The PDK used here is ASAP7 with modified .lib files: the timing, capacitance and power values were changed, while the .lef, .gds and wire RC files are unchanged. All results below are for the modified .lib, and differ from what the original PDK gives.

`src/rtl/traffic_lane_scheduler.sv`:
```
// traffic_lane_scheduler: round-robin respawn arbiter that grants one vehicle per frame a free lane
//
// Ports:
//   clk          pixel clock
//   resetN       synchronous active-low reset
//   frame_start  one-cycle pulse per frame
//   random       free-running random value, bits [1:0] seed the lane search
//   respawn_req  per-vehicle level request, held until its ack
//   ack          one-hot grant pulse to the winning vehicle
//   spawn_valid  high for the grant cycle only
//   spawn_id     index of the granted vehicle
//   spawn_x      left x of the assigned lane
//   lane_busy    lane occupancy bitmap
//   busy         high whenever the FSM is not idle
//
// Build option: define SPAWN_COOLDOWN_EN to enforce SPAWN_GAP_FRAMES idle frames after each grant.
module traffic_lane_scheduler #(
    parameter int          NUM_VEHICLES = 4,
    parameter logic [10:0] LANE_X0      = 11'd140,
    parameter logic [10:0] LANE_X1      = 11'd180,
    parameter logic [10:0] LANE_X2      = 11'd220,
    parameter logic [10:0] LANE_X3      = 11'd260
`ifdef SPAWN_COOLDOWN_EN
    ,
    parameter int          SPAWN_GAP_FRAMES = 3
`endif
) (
    input  logic                    clk,
    input  logic                    resetN,
    input  logic                    frame_start,
    input  logic [10:0]             random,
    input  logic [NUM_VEHICLES-1:0] respawn_req,
    output logic [NUM_VEHICLES-1:0] ack,
    output logic                    spawn_valid,
    output logic [1:0]              spawn_id,
    output logic [10:0]             spawn_x,
    output logic [3:0]              lane_busy,
    output logic                    busy
);
    typedef enum logic [1:0] {IDLE, ARB, PICK, GRANT} state_t;

    state_t      state;
    logic [1:0]  cand, winner, lane, scan, rr_ptr, win, idx;
    logic [3:0]  req, owner_valid;
    logic [1:0]  owner_lane [4];
    logic        found, hold, unused_random;

    assign req           = 4'(respawn_req);
    assign unused_random = ^random[10:2];

`ifdef SPAWN_COOLDOWN_EN
    logic [7:0] cooldown;
    assign hold = cooldown != 8'd0;
`else
    assign hold = 1'b0;
`endif

    function automatic logic [10:0] lane_x(input logic [1:0] l);
        return l == 2'd0 ? LANE_X0 : l == 2'd1 ? LANE_X1 : l == 2'd2 ? LANE_X2 : LANE_X3;
    endfunction

    // Descending scan so the last hit is the closest requester at or above rr_ptr.
    always_comb begin
        win   = '0;
        found = 1'b0;
        idx   = '0;
        for (int k = NUM_VEHICLES - 1; k >= 0; k--) begin
            idx = 2'((int'(rr_ptr) + k) % NUM_VEHICLES);
            if (req[idx]) begin
                win   = idx;
                found = 1'b1;
            end
        end
    end

    always_ff @(posedge clk) begin
        if (!resetN) begin
            state       <= IDLE;
            cand        <= '0;
            winner      <= '0;
            lane        <= '0;
            scan        <= '0;
            rr_ptr      <= '0;
            owner_valid <= '0;
            owner_lane  <= '{default: 2'd0};
            lane_busy   <= '0;
            ack         <= '0;
            spawn_valid <= 1'b0;
            spawn_id    <= '0;
            spawn_x     <= '0;
            busy        <= 1'b0;
`ifdef SPAWN_COOLDOWN_EN
            cooldown    <= '0;
`endif
        end else begin
            ack         <= '0;
            spawn_valid <= 1'b0;
            spawn_id    <= '0;
            spawn_x     <= '0;
            case (state)
                IDLE: if (frame_start) begin
                    if (hold) begin
`ifdef SPAWN_COOLDOWN_EN
                        cooldown <= cooldown - 8'd1;
`endif
                    end else begin
                        cand <= random[1:0];
                        if (|req) begin
                            state <= ARB;
                            busy  <= 1'b1;
                        end
                    end
                end
                ARB: if (found) begin
                    // The winner gives up its old lane before the search so it may land back on it.
                    winner <= win;
                    if (owner_valid[win]) lane_busy[owner_lane[win]] <= 1'b0;
                    owner_valid[win] <= 1'b0;
                    scan  <= '0;
                    state <= PICK;
                end else begin
                    state <= IDLE;
                    busy  <= 1'b0;
                end
                PICK: if (!lane_busy[cand]) begin
                    lane        <= cand;
                    state       <= GRANT;
                    ack         <= NUM_VEHICLES'(4'b0001 << winner);
                    spawn_valid <= 1'b1;
                    spawn_id    <= winner;
                    spawn_x     <= lane_x(cand);
                end else if (scan == 2'd3) begin
                    state <= IDLE;
                    busy  <= 1'b0;
                end else begin
                    cand <= cand + 2'd1;
                    scan <= scan + 2'd1;
                end
                GRANT: begin
                    lane_busy[lane]     <= 1'b1;
                    owner_lane[winner]  <= lane;
                    owner_valid[winner] <= 1'b1;
                    rr_ptr <= 2'((int'(winner) + 1) % NUM_VEHICLES);
`ifdef SPAWN_COOLDOWN_EN
                    cooldown <= 8'(SPAWN_GAP_FRAMES);
`endif
                    state <= IDLE;
                    busy  <= 1'b0;
                end
                default: state <= IDLE;
            endcase
        end
    end
endmodule

```
`config.mk`:
```
export PLATFORM = asap7
export DESIGN_NAME = traffic_lane_scheduler
export DESIGN_NICKNAME = d
export VERILOG_FILES = /design/src/rtl/traffic_lane_scheduler.sv
export SDC_FILE = /design/constraint.sdc
export NUM_CORES = 1
export LEC_CHECK = 0
export ABC_CLOCK_PERIOD_IN_PS = 570
export BUFFER_PORTS_ARGS = -buffer_cell BUFx4_ASAP7_75t_R
export CAP_MARGIN = 25
export CORE_MARGIN = 1
export CORE_UTILIZATION = 30
export CORNER = TC
export CTS_CLUSTER_SIZE = 12
export DETAILED_ROUTE_END_ITERATION = 16
export PLACE_DENSITY_LB_ADDON = 0.08
export SYNTH_ARGS = -nofsm -noshare
export SYNTH_HDL_FRONTEND = slang
export SYNTH_SLANG_ARGS = --single-unit
export TC_NLDM_LIB_FILES = /design/modified/asap7sc7p5t_AO_RVT_TT_nldm_211120.lib /design/modified/asap7sc7p5t_INVBUF_RVT_TT_nldm_220122.lib /design/modified/asap7sc7p5t_OA_RVT_TT_nldm_211120.lib /design/modified/asap7sc7p5t_SIMPLE_RVT_TT_nldm_211120.lib /design/modified/asap7sc7p5t_SEQ_RVT_TT_nldm_220123.lib
```
`constraint.sdc`:
```
# times in ps, capacitances in fF
create_clock -name clk -period 570 [get_ports clk]
set_input_delay 85.5 -clock clk [delete_from_list [all_inputs] [get_ports clk]]
set_output_delay 85.5 -clock clk [all_outputs]
set_load 2 [all_outputs]
```
`asap7_excerpts/config.mk`:
```
# Some lines of asap7/config.mk
# A value set with ?= is a default, which the design's own settings replace.
export DONT_USE_CELLS          = *x1p*_ASAP7* *xp*_ASAP7*
export DONT_USE_CELLS          += SDF* ICG*
export PLACE_DENSITY ?= 0.60
export MIN_ROUTING_LAYER       ?= M2
export MIN_CLK_ROUTING_LAYER   ?= M4
export MAX_ROUTING_LAYER       ?= M7
```
`asap7_excerpts/tech.lef`:
```
# Some lines of asap7/lef/asap7_tech_1x_201209.lef
LAYER M2
  TYPE ROUTING ;
  DIRECTION HORIZONTAL ;
  WIDTH 0.018 ;
  PITCH 0.045 0.036 ;
END M2
LAYER M3
  TYPE ROUTING ;
  DIRECTION VERTICAL ;
  PITCH 0.036 ;
  WIDTH 0.018 ;
END M3
LAYER M4
  TYPE ROUTING ;
  DIRECTION HORIZONTAL ;
  PITCH 0.048 ;
  WIDTH 0.024 ;
END M4
LAYER M5
  TYPE ROUTING ;
  DIRECTION VERTICAL ;
  PITCH 0.048 ;
  WIDTH 0.024 ;
END M5
LAYER M6
  TYPE ROUTING ;
  DIRECTION HORIZONTAL ;
  PITCH 0.064 ;
  WIDTH 0.032 ;
END M6
LAYER M7
  TYPE ROUTING ;
  DIRECTION VERTICAL ;
  PITCH 0.064 ;
  WIDTH 0.032 ;
  TYPE ROUTING ;
  DIRECTION VERTICAL ;
END M7
# Some lines of asap7/lef/asap7sc7p5t_28_R_1x_220121a.lef
SITE asap7sc7p5t
  CLASS CORE ;
  SIZE 0.054 BY 0.270 ;
END asap7sc7p5t
```
`asap7_excerpts/setRC.tcl`:
```
# Some lines of asap7/setRC.tcl
# Resistance in kohm and capacitance in fF, per um of wire. Final timing uses extracted values instead.
set_layer_rc -layer M2 -resistance 4.62311E-02 -capacitance 1.84542E-01
set_layer_rc -layer M3 -resistance 3.63251E-02 -capacitance 1.53955E-01
set_layer_rc -layer M4 -resistance 2.03083E-02 -capacitance 1.89434E-01
set_layer_rc -layer M5 -resistance 1.93005E-02 -capacitance 1.71593E-01
set_layer_rc -layer M6 -resistance 1.18619E-02 -capacitance 1.76146E-01
set_layer_rc -layer M7 -resistance 1.25311E-02 -capacitance 1.47030E-01
set_wire_rc -signal -resistance 3.23151E-02 -capacitance 1.73323E-01
set_wire_rc -clock -resistance 5.13971E-02 -capacitance 1.44549E-01
```
`asap7_excerpts/modified/cells.lib`:
```
/* modified .lib (not the original values) */
/* An excerpt, not the whole library; the values are the modified ones that the flow read. It holds,
   for a selection of cell families, the type with the most total area after synthesis. It also
   covers part of the worst setup path after layout. Delay tables are given for some arcs of that
   path, cut to the rows and columns near its slews and loads. Where several tables fit an arc's
   edges, the slowest sets its delay; tables that set no delay on this path are left out. The other
   tables are samples, cut to their first index points. All files have the units and conditions of
   the first. Everything else is left out. */
/* /design/modified/asap7sc7p5t_AO_RVT_TT_nldm_211120.lib (modified) */
library (asap7sc7p5t_AO_RVT_TT_nldm_211120) {
  delay_model : table_lookup;
  capacitive_load_unit (1,ff);
  leakage_power_unit : "1pW";
  time_unit : "1ps";
  voltage_unit : "1V";
  nom_voltage : 0.7;
  lu_table_template (delay_template_7x7_x1) {
    variable_1 : input_net_transition;
    variable_2 : total_output_net_capacitance;
  }
  cell (AO21x1_ASAP7_75t_R) {
    area : 0.08748;
    leakage_power () {
      value : 77.6531;
    }
    pin (Y) {
      direction : output;
      function : "(A1 * A2) + (B)";
      max_capacitance : 46.08;
      timing () {
        related_pin : "B";
        timing_sense : positive_unate;
        timing_type : combinational;
        when : "(!A1 * A2)";
        cell_fall (delay_template_7x7_x1) {
          index_1 ("5, 10");
          index_2 ("1.44, 2.88");
          values ( \
            "32.9285, 40.1965", \
            "34.6517, 41.9153" \
          );
        }
      }
    }
    pin (A1) {
      direction : input;
      capacitance : 0.539344;
    }
    pin (A2) {
      direction : input;
      capacitance : 0.552919;
    }
    pin (B) {
      direction : input;
      capacitance : 0.553615;
    }
  }
  cell (AO221x1_ASAP7_75t_R) {
    area : 0.1458;
    pin (Y) {
      direction : output;
      function : "(A1 * A2) + (B1 * B2) + (C)";
      max_capacitance : 46.08;
      timing () {
        related_pin : "A2";
        timing_sense : positive_unate;
        timing_type : combinational;
        when : "(A1 * B1 * !B2 * !C)";
        cell_fall (delay_template_7x7_x1) {
          index_1 ("20, 40");
          index_2 ("5.76, 11.52, 23.04");
          values ( \
            "72.8905, 99.336, 151.08", \
            "78.304, 104.748, 156.477" \
          );
        }
      }
    }
    pin (A1) {
      direction : input;
      capacitance : 0.457753;
    }
    pin (A2) {
      direction : input;
      capacitance : 0.424478;
    }
    pin (B1) {
      direction : input;
      capacitance : 0.502301;
    }
    pin (B2) {
      direction : input;
      capacitance : 0.470405;
    }
    pin (C) {
      direction : input;
      capacitance : 0.467208;
    }
  }
  cell (AOI22x1_ASAP7_75t_R) {
    area : 0.1458;
    pin (Y) {
      direction : output;
      function : "(!A1 * !B1) + (!A1 * !B2) + (!A2 * !B1) + (!A2 * !B2)";
      max_capacitance : 46.08;
      timing () {
        related_pin : "B2";
        timing_sense : negative_unate;
        timing_type : combinational;
        when : "(!A1 * A2 * B1)";
        cell_rise (delay_template_7x7_x1) {
          index_1 ("5, 10, 20, 40");
          index_2 ("2.88, 5.76, 11.52");
          values ( \
            "28.5093, 43.9762, 74.7494", \
            "30.4133, 45.9356, 76.7412", \
            "33.9917, 49.6038, 80.4902", \
            "40.9202, 56.7703, 87.6645" \
          );
        }
      }
    }
    pin (A1) {
      direction : input;
      capacitance : 1.03911;
    }
    pin (A2) {
      direction : input;
      capacitance : 1.16931;
    }
    pin (B1) {
      direction : input;
      capacitance : 0.948131;
    }
    pin (B2) {
      direction : input;
      capacitance : 1.08771;
    }
  }
}
/* /design/modified/asap7sc7p5t_INVBUF_RVT_TT_nldm_220122.lib (modified) */
library (asap7sc7p5t_INVBUF_RVT_TT_nldm_211120) {
  lu_table_template (delay_template_7x7_x1) {
    variable_1 : input_net_transition;
    variable_2 : total_output_net_capacitance;
  }
  cell (BUFx2_ASAP7_75t_R) {
    area : 0.0729;
    leakage_power () {
      value : 107.777;
    }
    pin (Y) {
      direction : output;
      function : "A";
      max_capacitance : 92.16;
      timing () {
        related_pin : "A";
        timing_sense : positive_unate;
        timing_type : combinational;
        cell_rise (delay_template_7x7_x1) {
          index_1 ("5, 10");
          index_2 ("1.44, 2.88, 5.76");
          values ( \
            "18.3388, 21.9293, 28.3994", \
            "20.2639, 23.7789, 30.3676" \
          );
        }
      }
    }
    pin (A) {
      direction : input;
      capacitance : 0.486194;
    }
  }
  cell (INVx1_ASAP7_75t_R) {
    area : 0.04374;
    leakage_power () {
      value : 36.3227;
    }
    pin (Y) {
      direction : output;
      function : "!A";
      max_capacitance : 46.08;
      timing () {
        related_pin : "A";
        timing_sense : negative_unate;
        timing_type : combinational;
        cell_rise (delay_template_7x7_x1) {
          index_1 ("5, 10, 20");
          index_2 ("0.72, 1.44");
          values ( \
            "8.42672, 12.0063", \
            "10.6132, 14.1714", \
            "14.1437, 18.6277" \
          );
        }
      }
    }
    pin (A) {
      direction : input;
      capacitance : 0.576533;
    }
  }
}
/* /design/modified/asap7sc7p5t_OA_RVT_TT_nldm_211120.lib (modified) */
library (asap7sc7p5t_OA_RVT_TT_nldm_211120) {
  lu_table_template (delay_template_7x7_x1) {
    variable_1 : input_net_transition;
    variable_2 : total_output_net_capacitance;
  }
  power_lut_template (power_template_7x7_x1) {
    variable_1 : input_transition_time;
    variable_2 : total_output_net_capacitance;
  }
  cell (OA211x2_ASAP7_75t_R) {
    area : 0.11664;
    leakage_power () {
      value : 68.1318;
    }
    pin (Y) {
      direction : output;
      function : "(A1 * B * C) + (A2 * B * C)";
      max_capacitance : 92.16;
      timing () {
        related_pin : "A2";
        timing_sense : positive_unate;
        timing_type : combinational;
        cell_fall (delay_template_7x7_x1) {
          index_1 ("40, 80, 160");
          index_2 ("1.44, 2.88, 5.76");
          values ( \
            "47.1239, 51.4587, 58.5138", \
            "59.1565, 63.7133, 70.9653", \
            "76.0428, 80.9723, 88.5973" \
          );
        }
      }
      internal_power () {
        related_pin : "C";
        when : "(!A1 * A2 * B)";
        rise_power (power_template_7x7_x1) {
          index_1 ("5, 10, 20");
          index_2 ("1.44, 2.88, 5.76");
          values ( \
            "0.162381, 0.167715, 0.17453", \
            "0.160681, 0.166135, 0.173417", \
            "0.159469, 0.164505, 0.17135" \
          );
        }
      }
    }
    pin (A1) {
      direction : input;
      capacitance : 0.361188;
    }
    pin (A2) {
      direction : input;
      capacitance : 0.382512;
    }
    pin (B) {
      direction : input;
      capacitance : 0.291421;
    }
    pin (C) {
      direction : input;
      capacitance : 0.299296;
    }
  }
  cell (OA31x2_ASAP7_75t_R) {
    area : 0.2187;
    pin (Y) {
      direction : output;
      function : "(A1 * B1) + (A2 * B1) + (A3 * B1)";
      max_capacitance : 92.16;
      timing () {
        related_pin : "A3";
        timing_sense : positive_unate;
        timing_type : combinational;
        cell_rise (delay_template_7x7_x1) {
          index_1 ("40, 80");
          index_2 ("1.44, 2.88");
          values ( \
            "39.0313, 43.3812", \
            "48.1834, 52.6969" \
          );
        }
      }
    }
    pin (A1) {
      direction : input;
      capacitance : 0.652499;
    }
    pin (A2) {
      direction : input;
      capacitance : 0.655875;
    }
    pin (A3) {
      direction : input;
      capacitance : 0.787094;
    }
    pin (B1) {
      direction : input;
      capacitance : 0.371332;
    }
  }
}
/* /design/modified/asap7sc7p5t_SIMPLE_RVT_TT_nldm_211120.lib (modified) */
library (asap7sc7p5t_SIMPLE_RVT_TT_nldm_211120) {
  lu_table_template (delay_template_7x7_x1) {
    variable_1 : input_net_transition;
    variable_2 : total_output_net_capacitance;
  }
  power_lut_template (power_template_7x7_x1) {
    variable_1 : input_transition_time;
    variable_2 : total_output_net_capacitance;
  }
  cell (AND2x2_ASAP7_75t_R) {
    area : 0.08748;
    pin (Y) {
      direction : output;
      function : "(A * B)";
      max_capacitance : 92.16;
      timing () {
        related_pin : "A";
        timing_sense : positive_unate;
        timing_type : combinational;
        cell_fall (delay_template_7x7_x1) {
          index_1 ("40, 80");
          index_2 ("1.44, 2.88");
          values ( \
            "36.5486, 40.1983", \
            "47.8909, 51.8099" \
          );
        }
      }
    }
    pin (A) {
      direction : input;
      capacitance : 0.439827;
    }
    pin (B) {
      direction : input;
      capacitance : 0.478953;
    }
  }
  cell (AND3x1_ASAP7_75t_R) {
    area : 0.08748;
    leakage_power () {
      value : 58.4408;
    }
    pin (Y) {
      direction : output;
      function : "(A * B * C)";
      max_capacitance : 46.08;
      internal_power () {
        related_pin : "C";
        rise_power (power_template_7x7_x1) {
          index_1 ("5, 10");
          index_2 ("0.72, 1.44");
          values ( \
            "0.107688, 0.112385", \
            "0.104147, 0.108629" \
          );
        }
      }
    }
    pin (A) {
      direction : input;
      capacitance : 0.536677;
    }
    pin (B) {
      direction : input;
      capacitance : 0.503244;
    }
    pin (C) {
      direction : input;
      capacitance : 0.502584;
    }
  }
  cell (NAND2x1_ASAP7_75t_R) {
    area : 0.08748;
    leakage_power () {
      value : 47.4425;
    }
    pin (Y) {
      direction : output;
      function : "(!A) + (!B)";
      max_capacitance : 46.08;
      timing () {
        related_pin : "A";
        timing_sense : negative_unate;
        timing_type : combinational;
        cell_rise (delay_template_7x7_x1) {
          index_1 ("5, 10, 20");
          index_2 ("0.72, 1.44");
          values ( \
            "10.5846, 13.6081", \
            "12.3343, 15.4571", \
            "16.0657, 19.1296" \
          );
        }
      }
    }
    pin (A) {
      direction : input;
      capacitance : 0.871361;
    }
    pin (B) {
      direction : input;
      capacitance : 0.871491;
    }
  }
  cell (NOR2x1_ASAP7_75t_R) {
    area : 0.08748;
    leakage_power () {
      value : 36.9283;
    }
    pin (Y) {
      direction : output;
      function : "(!A * !B)";
      max_capacitance : 46.08;
      timing () {
        related_pin : "A";
        timing_sense : negative_unate;
        timing_type : combinational;
        cell_rise (delay_template_7x7_x1) {
          index_1 ("5, 10, 20");
          index_2 ("0.72, 1.44, 2.88");
          values ( \
            "10.6356, 13.8507, 20.1845", \
            "12.3586, 15.5991, 21.9659", \
            "15.0944, 18.7002, 25.1011" \
          );
        }
      }
    }
    pin (A) {
      direction : input;
      capacitance : 0.670911;
    }
    pin (B) {
      direction : input;
      capacitance : 0.681511;
    }
  }
  cell (OR3x1_ASAP7_75t_R) {
    area : 0.08748;
    leakage_power () {
      value : 43.4661;
    }
    pin (Y) {
      direction : output;
      function : "(A) + (B) + (C)";
      max_capacitance : 46.08;
      timing () {
        related_pin : "A";
        timing_sense : positive_unate;
        timing_type : combinational;
        cell_rise (delay_template_7x7_x1) {
          index_1 ("5, 10, 20");
          index_2 ("0.72, 1.44, 2.88");
          values ( \
            "19.2918, 23.7292, 32.162", \
            "21.7216, 26.1506, 34.5967", \
            "25.8903, 30.3301, 38.7855" \
          );
        }
      }
    }
    pin (A) {
      direction : input;
      capacitance : 0.561934;
    }
    pin (B) {
      direction : input;
      capacitance : 0.525409;
    }
    pin (C) {
      direction : input;
      capacitance : 0.525681;
    }
  }
  cell (TIELOx1_ASAP7_75t_R) {
    area : 0.04374;
    leakage_power () {
      value : 0.778127;
    }
    pin (L) {
      direction : output;
      function : "0";
    }
  }
  cell (XOR2x2_ASAP7_75t_R) {
    area : 0.16038;
    leakage_power () {
      value : 124.433;
    }
    pin (Y) {
      direction : output;
      function : "(A * !B) + (!A * B)";
      max_capacitance : 92.16;
      timing () {
        related_pin : "A";
        timing_sense : positive_unate;
        timing_type : combinational;
        when : "!B";
        cell_rise (delay_template_7x7_x1) {
          index_1 ("5, 10");
          index_2 ("1.44, 2.88, 5.76");
          values ( \
            "32.7002, 38.246, 47.7506", \
            "34.4126, 39.9547, 49.4591" \
          );
        }
      }
    }
    pin (A) {
      direction : input;
      capacitance : 0.709044;
    }
    pin (B) {
      direction : input;
      capacitance : 0.748464;
    }
  }
}
/* /design/modified/asap7sc7p5t_SEQ_RVT_TT_nldm_220123.lib (modified) */
library (asap7sc7p5t_SEQ_RVT_TT_nldm_220123) {
  lu_table_template (delay_template_7x7) {
    variable_1 : input_net_transition;
    variable_2 : total_output_net_capacitance;
  }
  power_lut_template (passive_power_template_7x1) {
    variable_1 : input_transition_time;
  }
  cell (DFFHQNx1_ASAP7_75t_R) {
    area : 0.2916;
    leakage_power () {
      value : 114.868;
    }
    pin (QN) {
      direction : output;
      function : "IQN";
      max_capacitance : 46.08;
      timing () {
        related_pin : "CLK";
        timing_sense : non_unate;
        timing_type : rising_edge;
        cell_fall (delay_template_7x7) {
          index_1 ("20, 40");
          index_2 ("2.88, 5.76");
          values ( \
            "69.0706, 82.4948", \
            "75.1487, 88.5751" \
          );
        }
      }
    }
    pin (CLK) {
      direction : input;
      capacitance : 0.32282;
      internal_power () {
        when : "(!D * !QN)";
        fall_power (passive_power_template_7x1) {
          index_1 ("5, 10");
          values ( \
            "0.45907, 0.456324" \
          );
        }
      }
    }
    pin (D) {
      direction : input;
      capacitance : 0.379999;
    }
    ff (IQN,IQNN) {
      clocked_on : "CLK";
      next_state : "!D";
    }
  }
}
```
The following results are with the modified .lib, not the original.
* Word-level counts from Yosys, hierarchy flattened
Cells that the tools add are included.
** Storage, ports and cells
- Flip-flop bits (word level) :: 45
- Output and inout bits :: 23
- Bits of input ports :: 18
** Cells by class
- Eq/ne operators :: 15
- Reductions and logical operators :: 23
- Add/subtract/negate cells :: 6
- Multiplexer cells :: 63
- Bitwise gates (word level) :: 11
- $lt $le $gt $ge :: 16
- Shift operators :: 1
** Operators with widths (count)
- $mux W2 :: 18
- $lt A2 B3 Y1 const B :: 9
- $mux W1 :: 20
- $mux W8 :: 2
- $ne A2 B2 Y1 const B :: 8
- $pmux W4 S2 :: 2
- $bmux W1 S2 :: 6
- $mux W4 :: 3
- $mux W9 :: 1
- $add A2 B1 Y2 const B :: 4
- $and A4 B4 Y4 :: 2
- $bwmux W8 :: 1
- $demux W1 S2 :: 4
- $eq A2 B2 Y1 const B :: 4
- $ge A2 B1 Y1 const B :: 4
- $not A4 Y4 :: 2
- $or A4 B4 Y4 :: 2
- $pmux W2 S2 :: 2
- $pmux W2 S4 :: 1
- $reduce_and A2 Y1 :: 4
- $reduce_and A4 Y1 :: 2
- $reduce_or A4 Y1 :: 2
- $ge A3 B3 Y1 const B :: 2
- $not A2 Y3 :: 2
- other kinds (16) :: 28

* Depth between registers and ports, before layout
- Depth in word-level cells :: 20
- Gate-level depth with buffers :: 8
- Gate-level depth less buffers :: 6

* Worst setup path before layout
No wires, ideal clock.
- Path kind :: input -> register
- Start point :: in respawn_req[0]
- End point :: reg lane_busy[0]
- Required time :: 548.3 ps
- Setup time :: 21.7 ps
- Arrival time :: 321.8 ps
- Slack :: 226.5 ps
- Cell stages on the path :: 6
- Cells stage by stage :: OR4x1 -> AND3x1 -> BUFx3 -> OA211x2 -> AOI22x1 -> OA31x2
** Between the ends
- Word-level cells in the longest chain between the ends :: 19
- Elaborated cells between the ends (all ways) :: 35
- Classes of those cells :: order compare: 2; eq/ne: 2; mux: 26; bitwise: 3; reduce/logical: 2
** Ends and longest elaborated chain
- start, declared :: RTL line 32 : input logic [NUM_VEHICLES-1:0] respawn_req,
- $bmux W1 S2 :: RTL line 69 : if (req[idx]) begin
- $mux W1 (implied by the code) :: RTL line 69
- $mux W2 (4 in series) :: RTL line 69
- $not A2 Y3 (implied by the code) :: RTL line 117 : if (owner_valid[win]) lane_busy[owner_lane[win]] <= 1'b0;
- $bmux W2 S2 :: RTL line 117
- $mux W2 (implied by the code) (2 in series) :: RTL line 117
- $lt A2 B3 Y1 (implied by the code) or $ge A2 B1 Y1 (tied branches) :: RTL line 117
- $logic_and A1 B1 Y1 (implied by the code) :: RTL line 117
- $mux W1 (implied by the code) :: RTL line 117
- $demux W1 S2 :: RTL line 117
- $not A4 Y4 (no line)
- $and A4 B4 Y4 (no line)
- $mux W4 :: RTL line 117
- $mux W4 :: RTL line 114 : ARB: if (found) begin
- $pmux W4 S2 :: RTL line 100 : case (state)
- end signal, assigned :: RTL line 86 : lane_busy <= '0;
- end signal, assigned by index :: RTL line 117
- end signal, assigned by index :: RTL line 140 : lane_busy[lane] <= 1'b1;
- end, declared :: RTL line 37 : output logic [3:0] lane_busy,
Parallel ways exist; a longest one is shown, timed or not. The select of a mux whose other input is x is not followed.
A chain may end at the register's enable or synchronous reset.

* Final worst setup path
- Start point :: reg rr_ptr[1]
- End point :: reg lane_busy[0]
** Between the ends
- Word-level cells in the longest chain between the ends :: 20
- Elaborated cells between the ends (all ways) :: 38
- Classes of those cells :: add/sub: 3; order compare: 2; eq/ne: 2; mux: 26; bitwise: 3; reduce/logical: 2
** Ends and longest elaborated chain
- start, declared :: RTL line 43 : logic [1:0] cand, winner, lane, scan, rr_ptr, win, idx;
- start signal, assigned :: RTL line 143 : rr_ptr <= 2'((int'(winner) + 1) % NUM_VEHICLES);
- $add A2 B2 Y2 :: RTL line 68 : idx = 2'((int'(rr_ptr) + k) % NUM_VEHICLES);
- $bmux W1 S2 :: RTL line 69
- $mux W1 (implied by the code) :: RTL line 69
- $mux W2 (4 in series) :: RTL line 69
- $not A2 Y3 (implied by the code) :: RTL line 117
- $bmux W2 S2 :: RTL line 117
- $mux W2 (implied by the code) (2 in series) :: RTL line 117
- $lt A2 B3 Y1 (implied by the code) or $ge A2 B1 Y1 (tied branches) :: RTL line 117
- $logic_and A1 B1 Y1 (implied by the code) :: RTL line 117
- $mux W1 (implied by the code) :: RTL line 117
- $demux W1 S2 :: RTL line 117
- $not A4 Y4 (no line)
- $and A4 B4 Y4 (no line)
- $mux W4 :: RTL line 117
- $mux W4 :: RTL line 114
- $pmux W4 S2 :: RTL line 100
Parallel ways exist; a longest one is shown, timed or not. The select of a mux whose other input is x is not followed.

* Use of the excerpt's cells after synthesis
** Instances and area
- DFFHQNx1 :: count 43, area of all instances 12.539 µm²
- OA211x2 :: count 22, area of all instances 2.566 µm²
- AND3x1 :: count 24, area of all instances 2.100 µm²
- BUFx2 :: count 28, area of all instances 2.041 µm²
- INVx1 :: count 45, area of all instances 1.968 µm²
- NAND2x1 :: count 20, area of all instances 1.750 µm²
- AO21x1 :: count 12, area of all instances 1.050 µm²
- OA31x2 :: count 4, area of all instances 0.875 µm²
- OR3x1 :: count 10, area of all instances 0.875 µm²
- AND2x2 :: count 7, area of all instances 0.612 µm²
- NOR2x1 :: count 6, area of all instances 0.525 µm²
- XOR2x2 :: count 1, area of all instances 0.160 µm²
- AO221x1 :: count 1, area of all instances 0.146 µm²
- AOI22x1 :: count 1, area of all instances 0.146 µm²
- TIELOx1 :: count 1, area of all instances 0.044 µm²
- types not in the excerpt (17) :: count 44, area of all instances 5.220 µm²
- total :: count 269, area of all instances 32.615 µm²

* Cell delays on the worst setup path of the routed design
With extracted wires. A load is pins plus wire; the timer also models wire resistance, so a delay can differ from the table's value at that load.
** Start of the path
- Path kind :: register -> register
- Clock arrival at the launching flip-flop :: 53.3 ps
** Arc by arc
- DFFHQNx1 :: pins CLK to QN, edges rise to fall, input wire delay 0.0 ps, input slew 30.8 ps, fanout 6, output load 4.29 fF, cell delay 78.7 ps
- AND2x2 :: pins A to Y, edges fall to fall, input wire delay 0.3 ps, input slew 49.7 ps, fanout 1, output load 0.61 fF, cell delay 37.2 ps
- AO21x1 :: pins B to Y, edges fall to fall, input wire delay 0.0 ps, input slew 9.9 ps, fanout 2, output load 1.52 fF, cell delay 35.0 ps
- AO221x1 :: pins A2 to Y, edges fall to fall, input wire delay 0.1 ps, input slew 21.5 ps, fanout 10, output load 8.01 fF, cell delay 82.0 ps
- OA211x2 :: pins A2 to Y, edges fall to fall, input wire delay 3.2 ps, input slew 89.0 ps, fanout 1, output load 1.26 fF, cell delay 60.4 ps
- AOI22x1 :: pins B2 to Y, edges fall to rise, input wire delay 0.2 ps, input slew 17.4 ps, fanout 4, output load 3.82 fF, cell delay 37.9 ps
- OA31x2 :: pins A3 to Y, edges rise to rise, input wire delay 0.6 ps, input slew 62.0 ps, fanout 1, output load 0.64 fF, cell delay 41.6 ps
** At the end point
- Arrival time :: 430.5 ps
- Required time :: 614.1 ps
- Slack :: 183.6 ps

The following results are with the modified .lib, not the original.
==> results_dict.tcl <==
set metrics [dict create \
    hold_viol_final 0 \
    synthArstFlopShare_pct 0 \
    syn_to_final_growth_pct 8.32 \
    antenna_cells 0 \
    power.internal_uw 108 \
    worst_clock_skew_ps 5.27 \
    hold_buffers 0 \
    synth-main-ff-cell "DFFHQNx1" \
    worstMarginPinSlew_ps 140 \
    cts_htree_levels 2 \
    maxCapViolations 0 \
    cp.arrival_ps 431 \
    critPathLaunchType "flip-flop" \
    grt_pass1_vias 1860 \
    period_minus_slack_ps 386 \
    dieHeight_um 12.4 \
    fin_setup_tns_ps 0 \
    drive_above_1_share_pct 32.0 \
    viasPerCell 6.02 \
    hp-class "reg -> reg" \
    switching_share_pct 29.1 \
    placed_cell_area_um2 34.7 \
    clkLatencyLatePin_ps 55 \
    drtIter0Drc 79 \
    cts_setup_buffers 0 \
    dieArea_um2 154 \
    finalInstanceArea_um2 35.3 \
    synth.ff_latch_count 43 \
    io_buffers 27 \
    cts_sinks 43 \
    die_width_um 12.4 \
    numCtsBuffers 5 \
    crit_fanout 10 \
    route.detailed.drc 0 \
    mostFrequentLayoutCell "INVx1" \
    netlist_area_um2 32.6 \
    max_slew_margin_pct 56.2 \
    row_count 38 \
    vias 2094 \
    synth.area.top_cells "DFFHQNx1, OA211x2, AND3x1, BUFx2, INVx1" \
    core_um2 106 \
    start_util_pct 30.7 \
    setup_viol 0 \
    p_comb_share_pct 21.5 \
    gp_congestion 0.515 \
    yosys_warnings 1 \
    cts_tree "built" \
    clock_path_buffers 2 \
    status "finished, final reports clean" \
    synth_area_leader_cell "DFFHQNx1" \
    cts_root_buffer "BUFx2" \
    overflow 0 \
    track_usage_pct 4.91 \
    rsz0062_at_grt "false" \
    drv_slew 0 \
    synth_cell_types 32 \
    postSynthCellCount 269 \
    max_freq_mhz 2590 \
    path_class "reg -> reg" \
    nets 289 \
    postCtsResizedCells 0 \
    required_ps 614 \
    pwr_density_cell_nw_per_um2 4330 \
    clkPwrFrac_pct 26.1 \
    grt_pass1_wl_um 935 \
    seq_power_share_pct 52.5 \
    period_share_pct 67.8 \
    wl_per_cell_um 1.78 \
    p_leak_nw 18.2 \
    yosysTopAreaCellShare_pct 38.4 \
    dp_hpwl_um 445 \
    drt-total-wl_um 621 \
    p_switching_uw 44.5 \
    path_clk_slew_ps 35 \
    syn_avg_cell_area_um2 0.121 \
    peakVddDrop_mv 1.21 \
    antenna_left 0 \
    most-common-layout-cells "INVx1, DFFHQNx1, BUFx4, AND3x1, OA211x2" \
    seq_area_frac_synth_pct 38.4 \
    dr.pass1.iters 3 \
    ioPinCount 41 \
    cp-end-kind "flip-flop" \
    grt_max_degree 26 \
]
[critical path: stages, from the launching register on]
cell and delay, ps:
DFFHQNx1 79, AND2x2 37, AO21x1 35, AO221x1 82, OA211x2 60, AOI22x1 38, OA31x2 42
[cell families (layout without fill, tap and decap cells)]
kind of cell | count (synthesis) | in the layout | share of synthesized area (%)
xor+xnor | 1 | 1 | 0.492
other cells | 1 | 4 | 0.134
flops | 43 | 43 | 38.4
simple gates | 79 | 79 | 21.9
compound gates | 63 | 63 | 23.4
buf+inv | 82 | 82 | 15.6
[sequential cells by signal (all words and copies together) (netlist names), 4 cells and up]
| name | flops |
|---|---|
| ack | 4 |
| lane_busy | 4 |
| owner_lane | 8 |
| owner_valid | 4 |
| spawn_x | 7 |
[stage by stage]
stage	std cells	setup slack [ps]	hold slack (ps)	total power, mW	utilization [%]
final	348	184	72.1	0.153	33.2
after global routing	348	169	71.3	0.158	33.2
after CTS	348	186	72.6	0.154	33.2
after detailed placement	340	145	73.0	0.116	32.7
after global placement	340	143	72.1	0.116	32.7
after floorplan	272	227	69.6	0.115	-
[per-layer routing]
layer / track usage, % / wire length, um
M6: 0 / 0
M3: 9.75 / 288
M5: 1.39 / 17
M4: 1.68 / 40
M2: 11.1 / 274
M7: 0 / 0
[power groups by stage]
stage	registers (mW)	logic (mW)	clock network [mW]
final	0.0802	0.0328	0.0398
after global routing	0.0806	0.0345	0.0433
after CTS	0.0803	0.0329	0.0405
after detailed placement	0.0835	0.0327	0
after global placement	0.0836	0.0328	0
after floorplan	0.0802	0.0345	0
[cell usage after synthesis (2+ instances only)]
library cell and instances:
DFFHQNx1 43, OA21x2 12, BUFx3 2, OR3x1 10, AND2x2 7, OAI21x1 3, AOI221x1 2, NAND2x1 20
BUFx2 28, AND3x1 24, NOR2x1 6, OA211x2 22, OR2x2 2, OR4x1 4, AO21x1 12, AND4x1 3
AOI21x1 4, BUFx6f 4, OA31x2 4, INVx1 45
[worst paths after layout]
kind / from / endpoint / slack (ps) / cells past startpoint
max: rr_ptr[1] / lane_busy[0] / 184 / 6
min: busy / busy / 72 / 3
max reg2reg: rr_ptr[1] / lane_busy[0] / 184 / 6
min reg2reg: busy / busy / 72 / 3
[final cells by class]
| class | count | area, um2 |
|---|---|---|
| clock inverter | 2 | 0.102 |
| clock buffer | 6 | 0.481 |
| fill | 541 | 71.0 |
| sequential | 43 | 12.5 |
| inverter | 47 | 2.10 |
| multi-input combinational | 143 | 15.0 |
| tie | 4 | 0.175 |
| timing repair buffer | 27 | 2.76 |
| tap | 76 | 2.22 |
(Power assumes the default switching activity.)
